[src/rtl/cdb_arbiter_pkg.sv]
`default_nettype none
// ============================================================================
// Module  : cdb_arbiter_pkg
// Brief   : Shared widths and helpers for the CDB arbiter slice.
// Revision: 1.0 - initial release
// ============================================================================
package cdb_arbiter_pkg;

    localparam int RV32_DATA_WIDTH = 32;
    localparam int ROB_TAG_WIDTH   = 6;

    // Index width that stays legal for a single-source build.
    function automatic int idx_width(input int n);
        return (n > 1) ? $clog2(n) : 1;
    endfunction

endpackage
`default_nettype wire

[src/rtl/cdb_arbiter_if.sv]
`default_nettype none
// ============================================================================
// Module  : cdb_arbiter_if
// Brief   : Exunit completion inputs and CDB outputs of the arbiter.
// Revision: 1.0 - initial release
// ============================================================================
interface cdb_arbiter_if
    import cdb_arbiter_pkg::*;
#(
    parameter int NUM_SRC   = 4,
    parameter int TAG_WIDTH = ROB_TAG_WIDTH
);
    localparam int SRC_W = idx_width(NUM_SRC);

    logic                                 i_flush;
    logic [NUM_SRC-1:0]                   i_exfin;
    logic [NUM_SRC*RV32_DATA_WIDTH-1:0]   i_exfin_res;
    logic [NUM_SRC*TAG_WIDTH-1:0]         i_exfin_tag;
    logic [NUM_SRC-1:0]                   o_inaccessable;
    logic                                 o_cdb_vld;
    logic [RV32_DATA_WIDTH-1:0]           o_cdb_res;
    logic [TAG_WIDTH-1:0]                 o_cdb_tag;
    logic [SRC_W-1:0]                     o_cdb_src;
    logic                                 o_ovf;

    modport master (
        output i_flush, i_exfin, i_exfin_res, i_exfin_tag,
        input  o_inaccessable, o_cdb_vld, o_cdb_res, o_cdb_tag, o_cdb_src, o_ovf
    );

    modport slave (
        input  i_flush, i_exfin, i_exfin_res, i_exfin_tag,
        output o_inaccessable, o_cdb_vld, o_cdb_res, o_cdb_tag, o_cdb_src, o_ovf
    );

endinterface
`default_nettype wire

[src/rtl/cdb_src_fifo.sv]
`default_nettype none
// ============================================================================
// Module  : cdb_src_fifo
// Brief   : Per-source synchronous FIFO with flush; push allowed when full
//           only together with a pop.
// Revision: 1.0 - initial release
// ============================================================================
module cdb_src_fifo #(
    parameter int DEPTH = 4,
    parameter int WIDTH = 38
) (
    input  wire logic                     clk,
    input  wire logic                     rst,
    input  wire logic                     i_flush,
    input  wire logic                     i_push,
    input  wire logic                     i_pop,
    input  wire logic [WIDTH-1:0]         i_din,
    output logic      [WIDTH-1:0]         o_head,
    output logic      [$clog2(DEPTH):0]   o_count,
    output logic                          o_full,
    output logic                          o_empty
);
    localparam int AW = $clog2(DEPTH);

    logic [WIDTH-1:0] r_mem [DEPTH];
    logic [AW-1:0]    r_wptr;
    logic [AW-1:0]    r_rptr;
    logic [AW:0]      r_count;
    logic             w_do_push;
    logic             w_do_pop;

    assign o_count   = r_count;
    assign o_full    = (r_count == (AW+1)'(DEPTH));
    assign o_empty   = (r_count == '0);
    assign o_head    = r_mem[r_rptr];
    assign w_do_pop  = i_pop && !o_empty;
    assign w_do_push = i_push && !i_flush && (!o_full || w_do_pop);

    always_ff @(posedge clk) begin
        if (rst || i_flush) begin
            r_wptr  <= '0;
            r_rptr  <= '0;
            r_count <= '0;
        end else begin
            if (w_do_push) r_wptr <= r_wptr + 1'b1;
            if (w_do_pop)  r_rptr <= r_rptr + 1'b1;
            if (w_do_push && !w_do_pop)
                r_count <= r_count + 1'b1;
            else if (!w_do_push && w_do_pop)
                r_count <= r_count - 1'b1;
        end
    end

    always_ff @(posedge clk) begin
        if (w_do_push) r_mem[r_wptr] <= i_din;
    end

endmodule
`default_nettype wire

[src/rtl/cdb_arbiter.sv]
`default_nettype none
// ============================================================================
// Module  : cdb_arbiter
// Brief   : Round-robin CDB arbiter over per-source result FIFOs with a
//           registered one-beat-per-cycle output. Define CDB_BYPASS_EN to let
//           an empty source's fresh result go straight to the CDB.
// Revision: 1.0 - initial release
// ============================================================================
module cdb_arbiter
    import cdb_arbiter_pkg::*;
#(
    parameter int NUM_SRC    = 4,
    parameter int FIFO_DEPTH = 4,
    parameter int TAG_WIDTH  = ROB_TAG_WIDTH
) (
    input  wire logic     clk,
    input  wire logic     rst,
    cdb_arbiter_if.slave  bus
);
    localparam int SRC_W = idx_width(NUM_SRC);
    localparam int SW1   = SRC_W + 1;
    localparam int CNT_W = $clog2(FIFO_DEPTH) + 1;
    localparam int ENT_W = RV32_DATA_WIDTH + TAG_WIDTH;

    logic [ENT_W-1:0]           w_in_ent [NUM_SRC];
    logic [ENT_W-1:0]           w_head   [NUM_SRC];
    logic [CNT_W-1:0]           w_count  [NUM_SRC];
    logic [NUM_SRC-1:0]         w_full;
    logic [NUM_SRC-1:0]         w_empty;
    logic [NUM_SRC-1:0]         w_cand;
    logic [NUM_SRC-1:0]         w_sel;
    logic [NUM_SRC-1:0]         w_pop;
    logic [NUM_SRC-1:0]         w_byp;
    logic [NUM_SRC-1:0]         w_push;
    logic                       w_gnt_vld;
    logic [SRC_W-1:0]           w_gnt_idx;
    logic [ENT_W-1:0]           w_gnt_ent;
    logic                       w_ovf_evt;

    logic [SRC_W-1:0]           r_rr;
    logic                       r_vld;
    logic [RV32_DATA_WIDTH-1:0] r_res;
    logic [TAG_WIDTH-1:0]       r_tag;
    logic [SRC_W-1:0]           r_src;
    logic                       r_ovf;

    generate
        for (genvar gi = 0; gi < NUM_SRC; gi++) begin : g_src
            assign w_in_ent[gi] = {bus.i_exfin_res[gi*RV32_DATA_WIDTH +: RV32_DATA_WIDTH],
                                   bus.i_exfin_tag[gi*TAG_WIDTH +: TAG_WIDTH]};
`ifdef CDB_BYPASS_EN
            assign w_cand[gi] = !w_empty[gi] || bus.i_exfin[gi];
`else
            assign w_cand[gi] = !w_empty[gi];
`endif
            assign w_sel[gi]  = w_gnt_vld && (w_gnt_idx == SRC_W'(gi));
            assign w_pop[gi]  = w_sel[gi] && !w_empty[gi];
            // A granted empty source can only be a bypass winner; it skips the FIFO.
            assign w_byp[gi]  = w_sel[gi] && w_empty[gi];
            assign w_push[gi] = bus.i_exfin[gi] && !w_byp[gi];
            assign bus.o_inaccessable[gi] = (w_count[gi] >= CNT_W'(FIFO_DEPTH-1));

            cdb_src_fifo #(
                .DEPTH (FIFO_DEPTH),
                .WIDTH (ENT_W)
            ) u_fifo (
                .clk     (clk),
                .rst     (rst),
                .i_flush (bus.i_flush),
                .i_push  (w_push[gi]),
                .i_pop   (w_pop[gi]),
                .i_din   (w_in_ent[gi]),
                .o_head  (w_head[gi]),
                .o_count (w_count[gi]),
                .o_full  (w_full[gi]),
                .o_empty (w_empty[gi])
            );
        end
    endgenerate

    // First candidate at or after the RR pointer, wrapping at NUM_SRC.
    always_comb begin
        logic [SW1-1:0] try_idx;
        w_gnt_vld = 1'b0;
        w_gnt_idx = '0;
        try_idx   = '0;
        for (int k = 0; k < NUM_SRC; k++) begin
            try_idx = {1'b0, r_rr} + SW1'(k);
            if (try_idx >= SW1'(NUM_SRC)) try_idx = try_idx - SW1'(NUM_SRC);
            if (!w_gnt_vld && w_cand[try_idx[SRC_W-1:0]]) begin
                w_gnt_vld = 1'b1;
                w_gnt_idx = try_idx[SRC_W-1:0];
            end
        end
    end

    assign w_gnt_ent = w_empty[w_gnt_idx] ? w_in_ent[w_gnt_idx] : w_head[w_gnt_idx];
    assign w_ovf_evt = (|(bus.i_exfin & w_full & ~w_pop)) && !bus.i_flush;

    always_ff @(posedge clk) begin
        if (rst) begin
            r_rr  <= '0;
            r_vld <= 1'b0;
            r_res <= '0;
            r_tag <= '0;
            r_src <= '0;
            r_ovf <= 1'b0;
        end else begin
            r_ovf <= r_ovf | w_ovf_evt;
            if (bus.i_flush) begin
                r_vld <= 1'b0;
            end else if (w_gnt_vld) begin
                r_vld          <= 1'b1;
                {r_res, r_tag} <= w_gnt_ent;
                r_src          <= w_gnt_idx;
                r_rr           <= (w_gnt_idx == SRC_W'(NUM_SRC-1)) ? '0 : w_gnt_idx + 1'b1;
            end else begin
                r_vld <= 1'b0;
            end
        end
    end

    assign bus.o_cdb_vld = r_vld;
    assign bus.o_cdb_res = r_res;
    assign bus.o_cdb_tag = r_tag;
    assign bus.o_cdb_src = r_src;
    assign bus.o_ovf     = r_ovf;

endmodule
`default_nettype wire

[src/flat_wrapper.sv]
// flat-port wrapper written by rule: the top's interface ports become plain ports
module cdb_arbiter_flat import cdb_arbiter_pkg::*;
#(
    parameter int NUM_SRC    = 4,
    parameter int FIFO_DEPTH = 4,
    parameter int TAG_WIDTH  = ROB_TAG_WIDTH
)
  (clk, rst, bus_i_flush, bus_i_exfin, bus_i_exfin_res, bus_i_exfin_tag, bus_o_inaccessable, bus_o_cdb_vld, bus_o_cdb_res, bus_o_cdb_tag, bus_o_cdb_src, bus_o_ovf);
  cdb_arbiter_if #(.NUM_SRC(NUM_SRC), .TAG_WIDTH(TAG_WIDTH)) bus_i ();
  input  wire logic clk;
  input  wire logic rst;
  input wire logic [$bits(bus_i.i_flush)-1:0] bus_i_flush;
  input wire logic [$bits(bus_i.i_exfin)-1:0] bus_i_exfin;
  input wire logic [$bits(bus_i.i_exfin_res)-1:0] bus_i_exfin_res;
  input wire logic [$bits(bus_i.i_exfin_tag)-1:0] bus_i_exfin_tag;
  output wire logic [$bits(bus_i.o_inaccessable)-1:0] bus_o_inaccessable;
  output wire logic [$bits(bus_i.o_cdb_vld)-1:0] bus_o_cdb_vld;
  output wire logic [$bits(bus_i.o_cdb_res)-1:0] bus_o_cdb_res;
  output wire logic [$bits(bus_i.o_cdb_tag)-1:0] bus_o_cdb_tag;
  output wire logic [$bits(bus_i.o_cdb_src)-1:0] bus_o_cdb_src;
  output wire logic [$bits(bus_i.o_ovf)-1:0] bus_o_ovf;
  assign bus_i.i_flush = bus_i_flush;
  assign bus_i.i_exfin = bus_i_exfin;
  assign bus_i.i_exfin_res = bus_i_exfin_res;
  assign bus_i.i_exfin_tag = bus_i_exfin_tag;
  assign bus_o_inaccessable = bus_i.o_inaccessable;
  assign bus_o_cdb_vld = bus_i.o_cdb_vld;
  assign bus_o_cdb_res = bus_i.o_cdb_res;
  assign bus_o_cdb_tag = bus_i.o_cdb_tag;
  assign bus_o_cdb_src = bus_i.o_cdb_src;
  assign bus_o_ovf = bus_i.o_ovf;
  cdb_arbiter #(.NUM_SRC(NUM_SRC), .FIFO_DEPTH(FIFO_DEPTH), .TAG_WIDTH(TAG_WIDTH)) u_core (.clk(clk), .rst(rst), .bus(bus_i));
endmodule
[config.mk]
export PLATFORM = asap7
export DESIGN_NAME = cdb_arbiter_flat
export DESIGN_NICKNAME = d
export VERILOG_FILES = /design/src/rtl/cdb_arbiter_pkg.sv /design/src/rtl/cdb_arbiter_if.sv /design/src/rtl/cdb_src_fifo.sv /design/src/rtl/cdb_arbiter.sv /design/src/flat_wrapper.sv
export SDC_FILE = /design/constraint.sdc
export NUM_CORES = 1
export LEC_CHECK = 0
export BUFFER_PORTS_ARGS = -buffer_cell BUFx2_ASAP7_75t_R
export CAP_MARGIN = 20
export CORE_ASPECT_RATIO = 0.75
export CORE_UTILIZATION = 38
export CORNER = BC
export CTS_CLUSTER_DIAMETER = 25
export DETAILED_ROUTE_END_ITERATION = 16
export PLACE_DENSITY = 0.6
export SKIP_CTS_REPAIR_TIMING = 1
export SLEW_MARGIN = 20
export SYNTH_ARGS = -nofsm -noshare
export SYNTH_HDL_FRONTEND = slang
export SYNTH_SLANG_ARGS = --single-unit
[constraint.sdc]
# times in ps, capacitances in fF
create_clock -name clk -period 350 [get_ports clk]
set_input_delay 52.5 -clock clk [delete_from_list [all_inputs] [get_ports clk]]
set_output_delay 52.5 -clock clk [all_outputs]
set_load 5 [all_outputs]
# Word level (Yosys, flattened, before mapping)
# Memories as Yosys holds them, arrays and structs flattened. A register that Yosys moved wholly into a read port is not among the register bits.
# Cells that the tools add are included.
[totals] register_bits=72 ramBits=608 input_bits=159 memories=4
[op_classes] n_addsub=24 magnitude_cmp=14 n_eq_ne=7 n_mux=55 bitwise=6 reduce_logical=81
[mem_list] memory="u_core.g_src[0].u_fifo.r_mem" depth=4 word_bits=38 rd=1 rd_ports_with_merged_regs=1 wr=1 line_no="cdb_src_fifo.sv:25" text="logic [WIDTH-1:0] r_mem [DEPTH];"
[mem_list] memory="u_core.g_src[1].u_fifo.r_mem" depth=4 word_bits=38 rd=1 rd_ports_with_merged_regs=1 wr=1 line_no="cdb_src_fifo.sv:25"
[mem_list] memory="u_core.g_src[2].u_fifo.r_mem" depth=4 word_bits=38 rd=1 rd_ports_with_merged_regs=1 wr=1 line_no="cdb_src_fifo.sv:25"
[mem_list] memory="u_core.g_src[3].u_fifo.r_mem" depth=4 word_bits=38 rd=1 rd_ports_with_merged_regs=1 wr=1 line_no="cdb_src_fifo.sv:25"
[ops] operator="$mux 38" count=5
[ops] operator="$bmux 38 s2" count=2
[ops] operator="$logic_and 1x1->1" count=40
[ops] operator="$mux 2" count=17
[ops] operator="$logic_not 1->1" count=24
[ops] operator="$mux 3" count=8
[ops] operator="$add 2x1->2 const B" count=9
[ops] operator="$mux 1" count=18
[ops] operator="$lt 2x3->1 const B" count=5
[ops] operator="$add 3x1->3 const B" count=4
[ops] operator="$eq 3x3->1 const B" count=4
[ops] operator="$ge 3x2->1 const B" count=4
[ops] operator="$ge 3x3->1 const B" count=4
[ops] operator="$logic_not 3->1" count=4
[ops] operator="$sub 3x1->3 const B" count=4
[ops] operator="$bmux 1 s2" count=5
[ops] operator="$and 4x4->4" count=2
[ops] operator="$reduce_bool 2->1" count=4
[ops] operator="$sub 2x1->2 const B" count=4
[ops] operator="$add 2x2->3 const B" count=2
[ops] operator="$logic_or 1x1->1" count=5
[ops] operator="$eq 2x2->1 const B" count=2
[ops] operator="$not 4->4" count=1
[ops] operator="$reduce_or 4->1" count=1
[ops] operator="9 further kinds" count=9

# Logic depth before layout (Yosys ltp)
# Gate-level depths: netlist (run 1).
[logic_depth] word_depth=25 ltp_mapped=11 mapped_depth_nobuf=8

# Hierarchy
# From an unflattened synthesis (run 1), not the netlist that was laid out.
[unflattened] cells_unflattened=3736 area_unflattened_um2=465.889
[by_module_without_submodules] module="cdb_src_fifo" n_inst=4 cells_each=839 area_per_inst_um2=105.034 seq_area_each_um2=46.948
[by_module_without_submodules] module="cdb_arbiter" n_inst=1 cells_each=380 area_per_inst_um2=45.752 seq_area_each_um2=12.830

# Worst setup path after synthesis (run 1)
# OpenSTA, ideal clock, no wires.
[synth_timing] kind="register to register" startpoint="register u_core.g_src[0].u_fifo.r_count[1]" endpoint="register u_core.g_src[2].u_fifo.r_count[2]" arrival_ps=247.2 slack_ps=87.7 path_stages_with_launch=10 path_buffers=1 period_less_slack_ps=262.3 path_cell_list="DFFHQNx1 AND3x4 OA211x2 OR3x1 OA211x2 BUFx3 FAx1 OA21x2 AO32x1 AO21x1"
[synth_between] elab_chain_len=24 word_cells_on_any_way=40
[synth_rtl] element="from (decl)" line_no="cdb_src_fifo.sv:28" text="logic [AW:0] r_count;"
[synth_rtl] element="from (signal assigned)" line_no="cdb_src_fifo.sv:48" text="r_count <= r_count + 1'b1;"
[synth_rtl] element="from (signal assigned)" line_no="cdb_src_fifo.sv:50" text="r_count <= r_count - 1'b1;"
[synth_rtl] element="$logic_not 3->1 *" line_no="cdb_src_fifo.sv:34" text="assign o_empty = (r_count == '0);"
[synth_rtl] element="$logic_not 1->1 *" line_no="cdb_arbiter.sv:54" text="assign w_cand[gi] = !w_empty[gi];"
[synth_rtl] element="$bmux 1 s2" line_no="cdb_arbiter.sv:90" text="if (!w_gnt_vld && w_cand[try_idx[SRC_W-1:0]]) begin"
[synth_rtl] element="$mux 1 (implied by the code)" line_no="cdb_arbiter.sv:90"
[synth_rtl] element="$mux 1" line_no="cdb_arbiter.sv:90"
[synth_rtl] element="$logic_not 1->1" line_no="cdb_arbiter.sv:90"
[synth_rtl] element="$logic_and 1x1->1" line_no="cdb_arbiter.sv:90"
[synth_rtl] element="$mux 1" line_no="cdb_arbiter.sv:90"
[synth_rtl] element="(+7 left out)"
[synth_rtl] element="$logic_and 1x1->1 *" line_no="cdb_arbiter.sv:56" text="assign w_sel[gi] = w_gnt_vld && (w_gnt_idx == SRC_W'(gi));"
[synth_rtl] element="$logic_and 1x1->1" line_no="cdb_arbiter.sv:59" text="assign w_byp[gi] = w_sel[gi] && w_empty[gi];"
[synth_rtl] element="$logic_not 1->1" line_no="cdb_arbiter.sv:60" text="assign w_push[gi] = bus.i_exfin[gi] && !w_byp[gi];"
[synth_rtl] element="$logic_and 1x1->1" line_no="cdb_arbiter.sv:60"
[synth_rtl] element="$logic_and 1x1->1 (2 in series)" line_no="cdb_src_fifo.sv:37" text="assign w_do_push = i_push && !i_flush && (!o_full || w_do_pop);"
[synth_rtl] element="$logic_not 1->1" line_no="cdb_src_fifo.sv:49" text="else if (!w_do_push && w_do_pop)"
[synth_rtl] element="$logic_and 1x1->1" line_no="cdb_src_fifo.sv:49"
[synth_rtl] element="$reduce_bool 2->1 (no source line)"
[synth_rtl] element="to (signal assigned)" line_no="cdb_src_fifo.sv:48"
[synth_rtl] element="to (signal assigned)" line_no="cdb_src_fifo.sv:50"
[synth_rtl] element="to (decl)" line_no="cdb_src_fifo.sv:28"
# Every way passes the cells marked *; elsewhere a longest branch is shown, timed or not. The select of a mux whose other input is x is not followed.
# A chain may end at the register's enable or synchronous reset.

# Worst setup path after layout (run 1)
[layout_timing] startpoint="register u_core.g_src[3].u_fifo.r_count[2]" endpoint="memory u_core.g_src[1].u_fifo.r_mem[3][19]"
[layout_between] elab_chain_len=23 word_cells_on_any_way=36
[layout_rtl] element="from (decl)" line_no="cdb_src_fifo.sv:28"
[layout_rtl] element="from (signal assigned)" line_no="cdb_src_fifo.sv:48"
[layout_rtl] element="from (signal assigned)" line_no="cdb_src_fifo.sv:50"
[layout_rtl] element="$logic_not 3->1 *" line_no="cdb_src_fifo.sv:34"
[layout_rtl] element="$logic_not 1->1 *" line_no="cdb_arbiter.sv:54"
[layout_rtl] element="$bmux 1 s2" line_no="cdb_arbiter.sv:90"
[layout_rtl] element="$mux 1 (implied by the code)" line_no="cdb_arbiter.sv:90"
[layout_rtl] element="$mux 1" line_no="cdb_arbiter.sv:90"
[layout_rtl] element="$logic_not 1->1" line_no="cdb_arbiter.sv:90"
[layout_rtl] element="$logic_and 1x1->1" line_no="cdb_arbiter.sv:90"
[layout_rtl] element="$mux 1" line_no="cdb_arbiter.sv:90"
[layout_rtl] element="(+7 left out)"
[layout_rtl] element="$logic_and 1x1->1 *" line_no="cdb_arbiter.sv:56"
[layout_rtl] element="$logic_and 1x1->1" line_no="cdb_arbiter.sv:59"
[layout_rtl] element="$logic_not 1->1" line_no="cdb_arbiter.sv:60"
[layout_rtl] element="$logic_and 1x1->1" line_no="cdb_arbiter.sv:60"
[layout_rtl] element="$logic_and 1x1->1" line_no="cdb_src_fifo.sv:37"
[layout_rtl] element="$logic_and 1x1->1 *" line_no="cdb_src_fifo.sv:37"
[layout_rtl] element="$mux 1 *" line_no="cdb_src_fifo.sv:55" text="if (w_do_push) r_mem[r_wptr] <= i_din;"
[layout_rtl] element="$mux 1 (implied by the code) *" line_no="cdb_src_fifo.sv:55"
[layout_rtl] element="to (decl)" line_no="cdb_src_fifo.sv:25"
# Marked as above.

==> flow_summary_export.csv, run 1 <==
group,metric,value,unit
cts,cts-root-buf,"BUFx8",
routing,ant_nets,0,
worst_setup_path,critPathArrivalTime,370,ps
synthesis,synthArstFlopShare,0,
synthesis,avgSynthCellArea,0.126,um^2
worst_setup_path,required,411,ps
worst_hold_path,hold_class,"in -> reg",
finish,final_layout_size_suffix_gt1_frac,0.330,
timing,tightest_slew,199,ps
power,ir_drop,8200,uV
synthesis,synth_top_area_frac,0.431,
synthesis,ys_top_cells_by_area,"DFFHQNx1 (43%), NAND2x1 (11%), OA21x2 (9.8%)",
synthesis,synth_nets,3841,
timing,max_freq,3.24,GHz
power,p_leak,321,nW
finish,finalNonFillerCells,4185,
power,power_per_cell_area,20500,mW/mm^2
routing,dr.pass1.iters,5,
worst_setup_path,crit_path_max_fanout,21,
placement,post-place-cells,3965,
worst_setup_path,critPathKind,"reg -> reg",
die,die_w,42.4,um
cts,cts_tree,"done",
placement,port_buffers,204,
synthesis,synth_area,465,um^2
placement,place.gp.congestion,0.570,
timing,fin_crit_sh,0.881,
synthesis,ys_warn_count,1,
worst_setup_path,worstSetupStartpointType,"register",
worst_setup_path,end_kind,"register",
die,die_area,0.00137,mm^2
flow_run,maxCapViolations,0,
routing,route.detailed.drc,0,
outcome,status,"finished clean",
timing,relSlewSlack,0.378,
synthesis,ys_ff_latch,688,
grt,grt_start_max_net_pins,102,
die,fp.dieH,32.3,um
timing,timing.hold.ws,5.83,ps
grt,grt_pass1_vias,26200,
timing,setup_viol,0,
finish,nets,4041,
finish,area_delta_synth_final,7.96,%
power,power,10.3,mW
cts,clockBufferDepth,3,
grt,track_usage,0.0921,
cts,htreeDepth,2,
synthesis,synth_cell_type_count,42,
placement,place_hpwl,7580,um
timing,rsz0062_at_grt,"false",
routing,routed_wl,10900,um
timing,fin_ws,41.6,ps
timing,worst_clock_skew,8.34,ps
finish,antenna_cells,0,
timing,finalCriticalPeriod,308,ps
synthesis,synth-seq-area-share,0.431,
timing,slew_violations,0,
timing,setup-tns-final,0,ps
die,coreArea,0.00121,mm^2
cts,clk_pin_slew,16,ps
grt,grt_overflow,0,
routing,wl_per_cell,2.60,um
routing,drtIter0Drc,727,
timing,hold_viol,0,
die,start_util,0.385,
synthesis,post-synth-top-area-cell,"DFFHQNx1",
synthesis,netlist_instances,3681,
cts,insertion_delay,74,ps
cts,clock-sinks,688,
die,rows,111,
grt,grt_pass1_wl,15700,um
die,ioPinCount,205,
placement,place_ws,49.8,ps
routing,vias,31800,
cts,cts_made_buffers,37,
synthesis,synthFlopType,"DFFHQNx1",
routing,via_per_inst,7.60,
## cells in the final DEF, fill, tap and decap left out, types with 6 or more instances in the layout
cell and count:
OR2x2 6, NAND2x1 607, OAI21x1 21, OR4x2 9, BUFx6f 35, OA211x2 255, XNOR2x2 8, INVx1 370
BUFx12 6, DFFHQNx1 684, NOR2x1 329, AO21x1 437, AND3x1 20, OR3x1 85, OA21x2 446, AND2x2 26
AO32x1 34, BUFx16f 32, BUFx3 53, BUFx2 367
## stage by stage
| step | area (um^2) | util |
|---|---|---|
| 6_report | 502 | 0.415 |
| 5_1_grt | 502 | 0.415 |
| 4_1_cts | 491 | 0.406 |
| 3_5_place_dp | 475 | 0.393 |
| 3_3_place_gp | 475 | 0.393 |
| 2_1_floorplan | 465 | - |
## routing by layer
metal  vias up  wire length [um]  global-route usage
M1       12500                 -                   -
M7           -                 0                   0
M4         253               752              0.0206
M5           2               358              0.0256
M2       17600              4730               0.230
M6           0                 1                   0
M3        1361              5040               0.175
## registers in the layout, indices dropped and copies added (netlist names), 2 cells and up, named ones only
| name | count |
|---|---|
| u_core.g_src.u_fifo.r_mem | 608 |
| u_core.bus.o_cdb_res | 32 |
| u_core.g_src.u_fifo.o_count | 12 |
| u_core.g_src.u_fifo.r_rptr | 8 |
| u_core.g_src.u_fifo.r_wptr | 8 |
| u_core.bus.o_cdb_tag | 6 |
| u_core.bus.o_cdb_src | 2 |
| u_core.r_rr | 2 |
## cells in the mapped netlist, drive strengths merged, types with 2 or more instances
master    n
OAI21    21
AOI211    4
XNOR2     8
DFFHQN  688
AO221     3
NAND3     6
OA21    446
INV     370
AND3     24
AND4      7
AO21    439
OR5       2
AOI22     2
OR4       9
AND2     26
BUF     287
AO211     4
OR3      85
NAND2   607
NOR2    329
OR2       6
NOR3      7
AO32     34
AO22      2
XOR2      4
OA211   255
## area by class of cell
class                           count  area (um^2)
Timing Repair Buffer              448         36.3
Tap cell                          278         8.11
Clock inverter                      9         1.57
Fill cell                        6019          707
Inverter                          370         16.2
Clock buffer                       56         14.3
Sequential cell                   688          201
Multi-Input combinational cell   2336          225
## report_power, final
group	leakage, nW	switching [mW]	internal (mW)
Clock	14.9	1.08	1.16
Sequential	98.3	0.396	3.79
Combinational	208	2.00	1.87
Total	321	3.48	6.83
## kinds of logic (layout without fill, tap and decap cells)
kind of cell	count (synthesis)	after routing	synth area share
buf+inv	657	883	0.0859
compound gates	1215	1215	0.266
fa+ha+maj	1	1	0.000439
simple gates	1108	1108	0.212
xor+xnor	12	12	0.00414
flops	688	688	0.431
## worst max-delay path: stages (launching register included)
cell	delay [ps]
DFFHQNx1	57
AND3x2	43
AO21x2	28
AOI211x1	25
OR4x2	61
BUFx3	38
NAND2x1	12
OA21x2	16
## worst paths after layout
check / from / endpoint / slack (ps) / depth (start not counted)
setup / recovery: u_core.g_src[3].u_fifo.o_count[2] / u_core.g_src[1].u_fifo.r_mem[3][19] / 42 / 7
hold / removal: bus_i_exfin_res[112] / u_core.g_src[3].u_fifo.r_mem[1][22] / 6 / 3
setup reg to reg: u_core.g_src[3].u_fifo.o_count[2] / u_core.g_src[1].u_fifo.r_mem[3][19] / 42 / 7
hold reg to reg: u_core.g_src[1].u_fifo.r_mem[0][5] / u_core.g_src[1].u_fifo.r_mem[0][5] / 35 / 1
Note: power is estimated with default switching activity, not from simulation.
==> inputs of run 2 (changes only) <==
--- a/config.mk
+++ b/config.mk
@@ -7,12 +7,11 @@
 export LEC_CHECK = 0
 export BUFFER_PORTS_ARGS = -buffer_cell BUFx2_ASAP7_75t_R
 export CAP_MARGIN = 20
-export CORE_ASPECT_RATIO = 0.75
 export CORE_UTILIZATION = 38
 export CORNER = BC
 export CTS_CLUSTER_DIAMETER = 25
 export DETAILED_ROUTE_END_ITERATION = 16
-export PLACE_DENSITY = 0.6
+export PLACE_DENSITY = 0.53
 export SKIP_CTS_REPAIR_TIMING = 1
 export SLEW_MARGIN = 20
 export SYNTH_ARGS = -nofsm -noshare
==> flow_summary_export.csv, run 2 (same netlist as run 1, synthesis figures left out) <==
group,metric,value,unit
outcome,status,"finished clean",
worst_setup_path,end_kind,"register",
flow_run,maxCapViolations,0,
grt,grt_overflow,0,
placement,place.gp.congestion,0.580,
placement,place_area,476,um^2
cts,clk_pin_slew,14,ps
timing,tightest_slew,210,ps
timing,timing.hold.ws,5.26,ps
timing,fin_ws,39.4,ps
timing,hold_viol,0,
timing,worst_clock_skew,7.99,ps
grt,grt_start_max_net_pins,85,
grt,grt_pass1_wl,16400,um
finish,largest_reg_flops,608,
die,ioPinCount,205,
routing,routed_wl,11600,um
finish,post-route-util,0.418,
cts,clock-sinks,688,
worst_setup_path,required,415,ps
finish,antenna_cells,0,
worst_hold_path,hold_class,"in -> reg",
power,pwr-share-comb,0.379,
power,ir_drop,8560,uV
timing,setup-tns-final,0,ps
finish,mostFrequentLayoutCell,"DFFHQNx1",
routing,drtIter0Drc,641,
timing,relSlewSlack,0.344,
power,switchingPower,3.61,mW
cts,cts_tree,"done",
worst_setup_path,critPathBufInv,1,
timing,fin_crit_sh,0.887,
placement,place_hpwl,8000,um
die,fp.dieH,37.0,um
grt,grt_pass1_vias,26600,
worst_setup_path,critPathMaxStageDelay,61,ps
cts,clockBufferDepth,3,
cts,cts-root-buf,"BUFx8",
routing,route.detailed.drc,0,
timing,max_freq,3.22,GHz
finish,area_delta_synth_final,9.36,%
routing,dr.pass1.iters,4,
finish,design_area,509,um^2
placement,place_ws,58.9,ps
worst_setup_path,worstPathCellList,"AND3x2 -> AO21x2 -> AOI211x1 -> OR4x2 -> BUFx6f -> NAND2x1 -> OA21x2",
routing,ant_nets,0,
routing,vias,32300,
timing,finalCriticalPeriod,311,ps
worst_setup_path,critPathArrivalTime,375,ps
die,die_area,0.00137,mm^2
finish,regMostFlops,"u_core.g_src.u_fifo.r_mem",
finish,nets,4096,
die,rows,129,
timing,rsz0062_at_grt,"false",
power,p_leak,325,nW
power,power_frac_seq,0.394,
worst_setup_path,worstSetupStartpointType,"register",
cts,insertion_delay,76,ps
power,p_int,7.01,mW
die,coreArea,0.00122,mm^2
cts,htreeDepth,2,
routing,via_per_inst,7.53,
worst_setup_path,path_delay_family,"simple AND/OR/NAND/NOR gates",
power,power_per_cell_area,20900,mW/mm^2
finish,layout_common_cells,"DFFHQNx1 (684), NAND2x1 (607), OA21x2 (446)",
die,start_util,0.382,
cts,cts_made_buffers,39,
power,pwr-share-clk,0.228,
power,sw_frac_of_total,0.340,
placement,port_buffers,204,
timing,setup_viol,0,
timing,slew_violations,0,
grt,track_usage,0.0986,
routing,wl_per_cell,2.70,um
worst_setup_path,crit_path_max_fanout,60,
finish,final_layout_size_suffix_gt1_frac,0.340,
worst_setup_path,critPathKind,"reg -> reg",
die,die_w,37.0,um
worst_setup_path,slowest_stage,"DFFHQNx1",
## run 2: cell type report
class	count	area, um^2
repair buffers	501	40.6
clock buffers	62	16.3
flip-flops and latches	688	201
clock inverters	8	0.612
fillers	6352	708
multi-input cells	2336	225
well taps	323	9.42
inverters	370	16.2
## run 2: power by group through the flow
stage	combinational, mW	sequential, mW	clock [mW]
floorplan	3.06	4.22	0
global placement	3.95	4.28	0
detailed placement	3.95	4.28	0
CTS	3.97	4.19	2.44
global route	4.17	4.21	2.52
finish	4.02	4.18	2.42
## run 2: path summary, 6_finish.rpt
kind | from | endpoint | slack [ps] | depth (start not counted)
max | u_core.g_src[3].u_fifo.o_count[0] | u_core.g_src[1].u_fifo.r_mem[3][29] | 39 | 7
min | bus_i_exfin_res[17] | u_core.g_src[0].u_fifo.r_mem[1][23] | 5 | 3
max reg2reg | u_core.g_src[3].u_fifo.o_count[0] | u_core.g_src[1].u_fifo.r_mem[3][29] | 39 | 7
min reg2reg | u_core.g_src[1].u_fifo.r_mem[0][2] | u_core.g_src[1].u_fifo.r_mem[0][2] | 35 | 1
## run 2: worst register-to-register path: stages (launching register included)
cell      delay [ps]
DFFHQNx1          61
AND3x2            43
AO21x2            29
AOI211x1          25
OR4x2             38
BUFx6f            22
NAND2x1           64
OA21x2            18
## run 2: per-layer routing
layer / part of all wire / up-vias / routed length (um) / track usage
M3: 0.46 / 1332 / 5320 / 0.186
M7: 0 / - / 0 / 0
M5: 0.022 / 0 / 249 / 0.0182
M2: 0.45 / 18100 / 5190 / 0.253
M6: 0 / 0 / 0 / 0
M1: - / 12600 / - / -
M4: 0.070 / 180 / 806 / 0.0244
## run 2: per-stage QoR
stage,power [mW],std cells
3_5_place_dp,8.23,4006
5_1_grt,10.9,4288
4_1_cts,10.6,4076
6_report,10.6,4288
3_3_place_gp,8.23,4006
2_1_floorplan,7.29,3681
==> inputs of run 3 (changes only) <==
--- a/config.mk
+++ b/config.mk
@@ -7,11 +7,11 @@
 export LEC_CHECK = 0
 export BUFFER_PORTS_ARGS = -buffer_cell BUFx2_ASAP7_75t_R
 export CAP_MARGIN = 20
-export CORE_UTILIZATION = 38
+export CORE_UTILIZATION = 50
 export CORNER = BC
 export CTS_CLUSTER_DIAMETER = 25
 export DETAILED_ROUTE_END_ITERATION = 16
-export PLACE_DENSITY = 0.53
+export PLACE_DENSITY = 0.67
 export SKIP_CTS_REPAIR_TIMING = 1
 export SLEW_MARGIN = 20
 export SYNTH_ARGS = -nofsm -noshare
==> flow_summary_export.csv, run 3 (same netlist as run 1, synthesis figures left out) <==
group,metric,value,unit
outcome,status,"finished clean",
routing,via_per_inst,7.57,
timing,hold_viol,0,
timing,fin_ws,29.0,ps
routing,ant_nets,0,
cts,clockBufferDepth,3,
finish,final_layout_size_suffix_gt1_frac,0.329,
finish,area_delta_synth_final,8.03,%
die,coreArea,921,um^2
finish,multi_input_area,225,um^2
timing,rsz0062_at_grt,"false",
worst_setup_path,end_kind,"register",
finish,mostFrequentLayoutCell,"DFFHQNx1",
finish,design_area,502,um^2
finish,layout.area.seq,201,um^2
worst_setup_path,critPathMaxStageDelay,71,ps
power,p_leak,322,nW
worst_setup_path,crit_path_max_fanout,76,
cts,cts-root-buf,"BUFx8",
timing,fin_crit_sh,0.917,
worst_setup_path,required,420,ps
routing,routed_wl,10500,um
grt,grt_pass1_vias,26500,
die,die_w,32.5,um
routing,wl_m2,4430,um
finish,fill_cells,4987,
die,fp.dieH,32.5,um
worst_setup_path,worstPathCellList,"AO31x2 -> AO21x2 -> AO211x2 -> AND4x2 -> BUFx6f -> NOR2x1 -> AO21x1",
timing,finalCriticalPeriod,321,ps
grt,grt_overflow,0,
finish,layout_common_cells,"DFFHQNx1 (684), NAND2x1 (607), OA21x2 (446)",
cts,cts_tree,"done",
finish,largest_reg_flops,608,
grt,grt_pass1_wl,15400,um
placement,place_area,474,um^2
die,rows,112,
grt,grt_start_max_net_pins,81,
routing,dr.pass1.iters,4,
finish,antenna_cells,0,
routing,drtIter0Drc,750,
power,power,10.5,mW
cts,insertion_delay,74,ps
cts,cts_made_buffers,37,
placement,port_buffers,204,
worst_hold_path,hold_class,"in -> reg",
routing,wl_per_cell,2.50,um
die,ioPinCount,205,
placement,place_hpwl,7230,um
worst_setup_path,critPathKind,"reg -> reg",
flow_run,maxCapViolations,0,
die,die_area,0.00106,mm^2
timing,max_freq,3.12,GHz
cts,clock-sinks,688,
timing,relSlewSlack,0.307,
routing,vias,31700,
cts,htreeDepth,2,
timing,setup-tns-final,0,ps
finish,regMostFlops,"u_core.g_src.u_fifo.r_mem",
worst_setup_path,worstSetupStartpointType,"register",
power,ir_drop,11100,uV
timing,tightest_slew,222,ps
grt,track_usage,0.115,
worst_setup_path,slowest_stage,"DFFHQNx1",
die,start_util,0.505,
routing,route.detailed.drc,0,
placement,place_ws,54.7,ps
worst_setup_path,critPathArrivalTime,391,ps
routing,m3_wirelength,4740,um
finish,post-route-util,0.546,
finish,nets,4034,
routing,dr_wl_m4,975,um
timing,setup_viol,0,
power,power_per_cell_area,20900,mW/mm^2
cts,clk_pin_slew,15,ps
placement,place.gp.congestion,0.577,
timing,worst_clock_skew,8.05,ps
timing,slew_violations,0,
-- run 3: cell type report --
cell class | instances | area share
clock buffer | 62 | 0.0324
clock inverter | 4 | 0.000929
inverter | 370 | 0.0322
multi-input combinational | 2336 | 0.447
sequential | 688 | 0.400
tap | 281 | 0.0163
timing repair buffer | 441 | 0.0712
-- run 3: layer usage --
layer | vias to the layer above | global-route usage | part of all wire
M7 | - | 0 | 0
M6 | 0 | 0 | 0
M5 | 0 | 0.0316 | 0.031
M4 | 210 | 0.0233 | 0.093
M3 | 1591 | 0.212 | 0.45
M2 | 17400 | 0.298 | 0.42
M1 | 12500 | - | -
-- run 3: metrics by stage --
step	std cells	hold slack, ps
3_3_place_gp	3961	34.9
3_5_place_dp	3961	35.2
5_1_grt	4182	0.247
6_report	4182	5.32
4_1_cts	4027	-13.0
2_1_floorplan	3681	34.1
-- run 3: critical path: cells and delay by family, from the launching register on --
family / cells / cell delay [ps]
compound gates: 4 / 102
buf+inv: 1 / 21
flops: 1 / 71
simple gates: 2 / 49
-- run 3: worst paths after layout --
path	cells after the start	to	slack (ps)	startpoint
max	7	u_core.g_src[1].u_fifo.r_mem[1][34]	29	u_core.r_rr[1]
min	3	u_core.g_src[1].u_fifo.r_mem[0][9]	5	bus_i_exfin_res[35]
max reg2reg	7	u_core.g_src[1].u_fifo.r_mem[1][34]	29	u_core.r_rr[1]
min reg2reg	1	u_core.g_src[1].u_fifo.r_mem[0][4]	35	u_core.g_src[1].u_fifo.r_mem[0][4]
-- run 3: power breakdown --
group,switching (mW),internal [mW]
Sequential,0.394,3.79
Combinational,2.04,1.89
Clock,1.07,1.31
Total,3.51,6.98
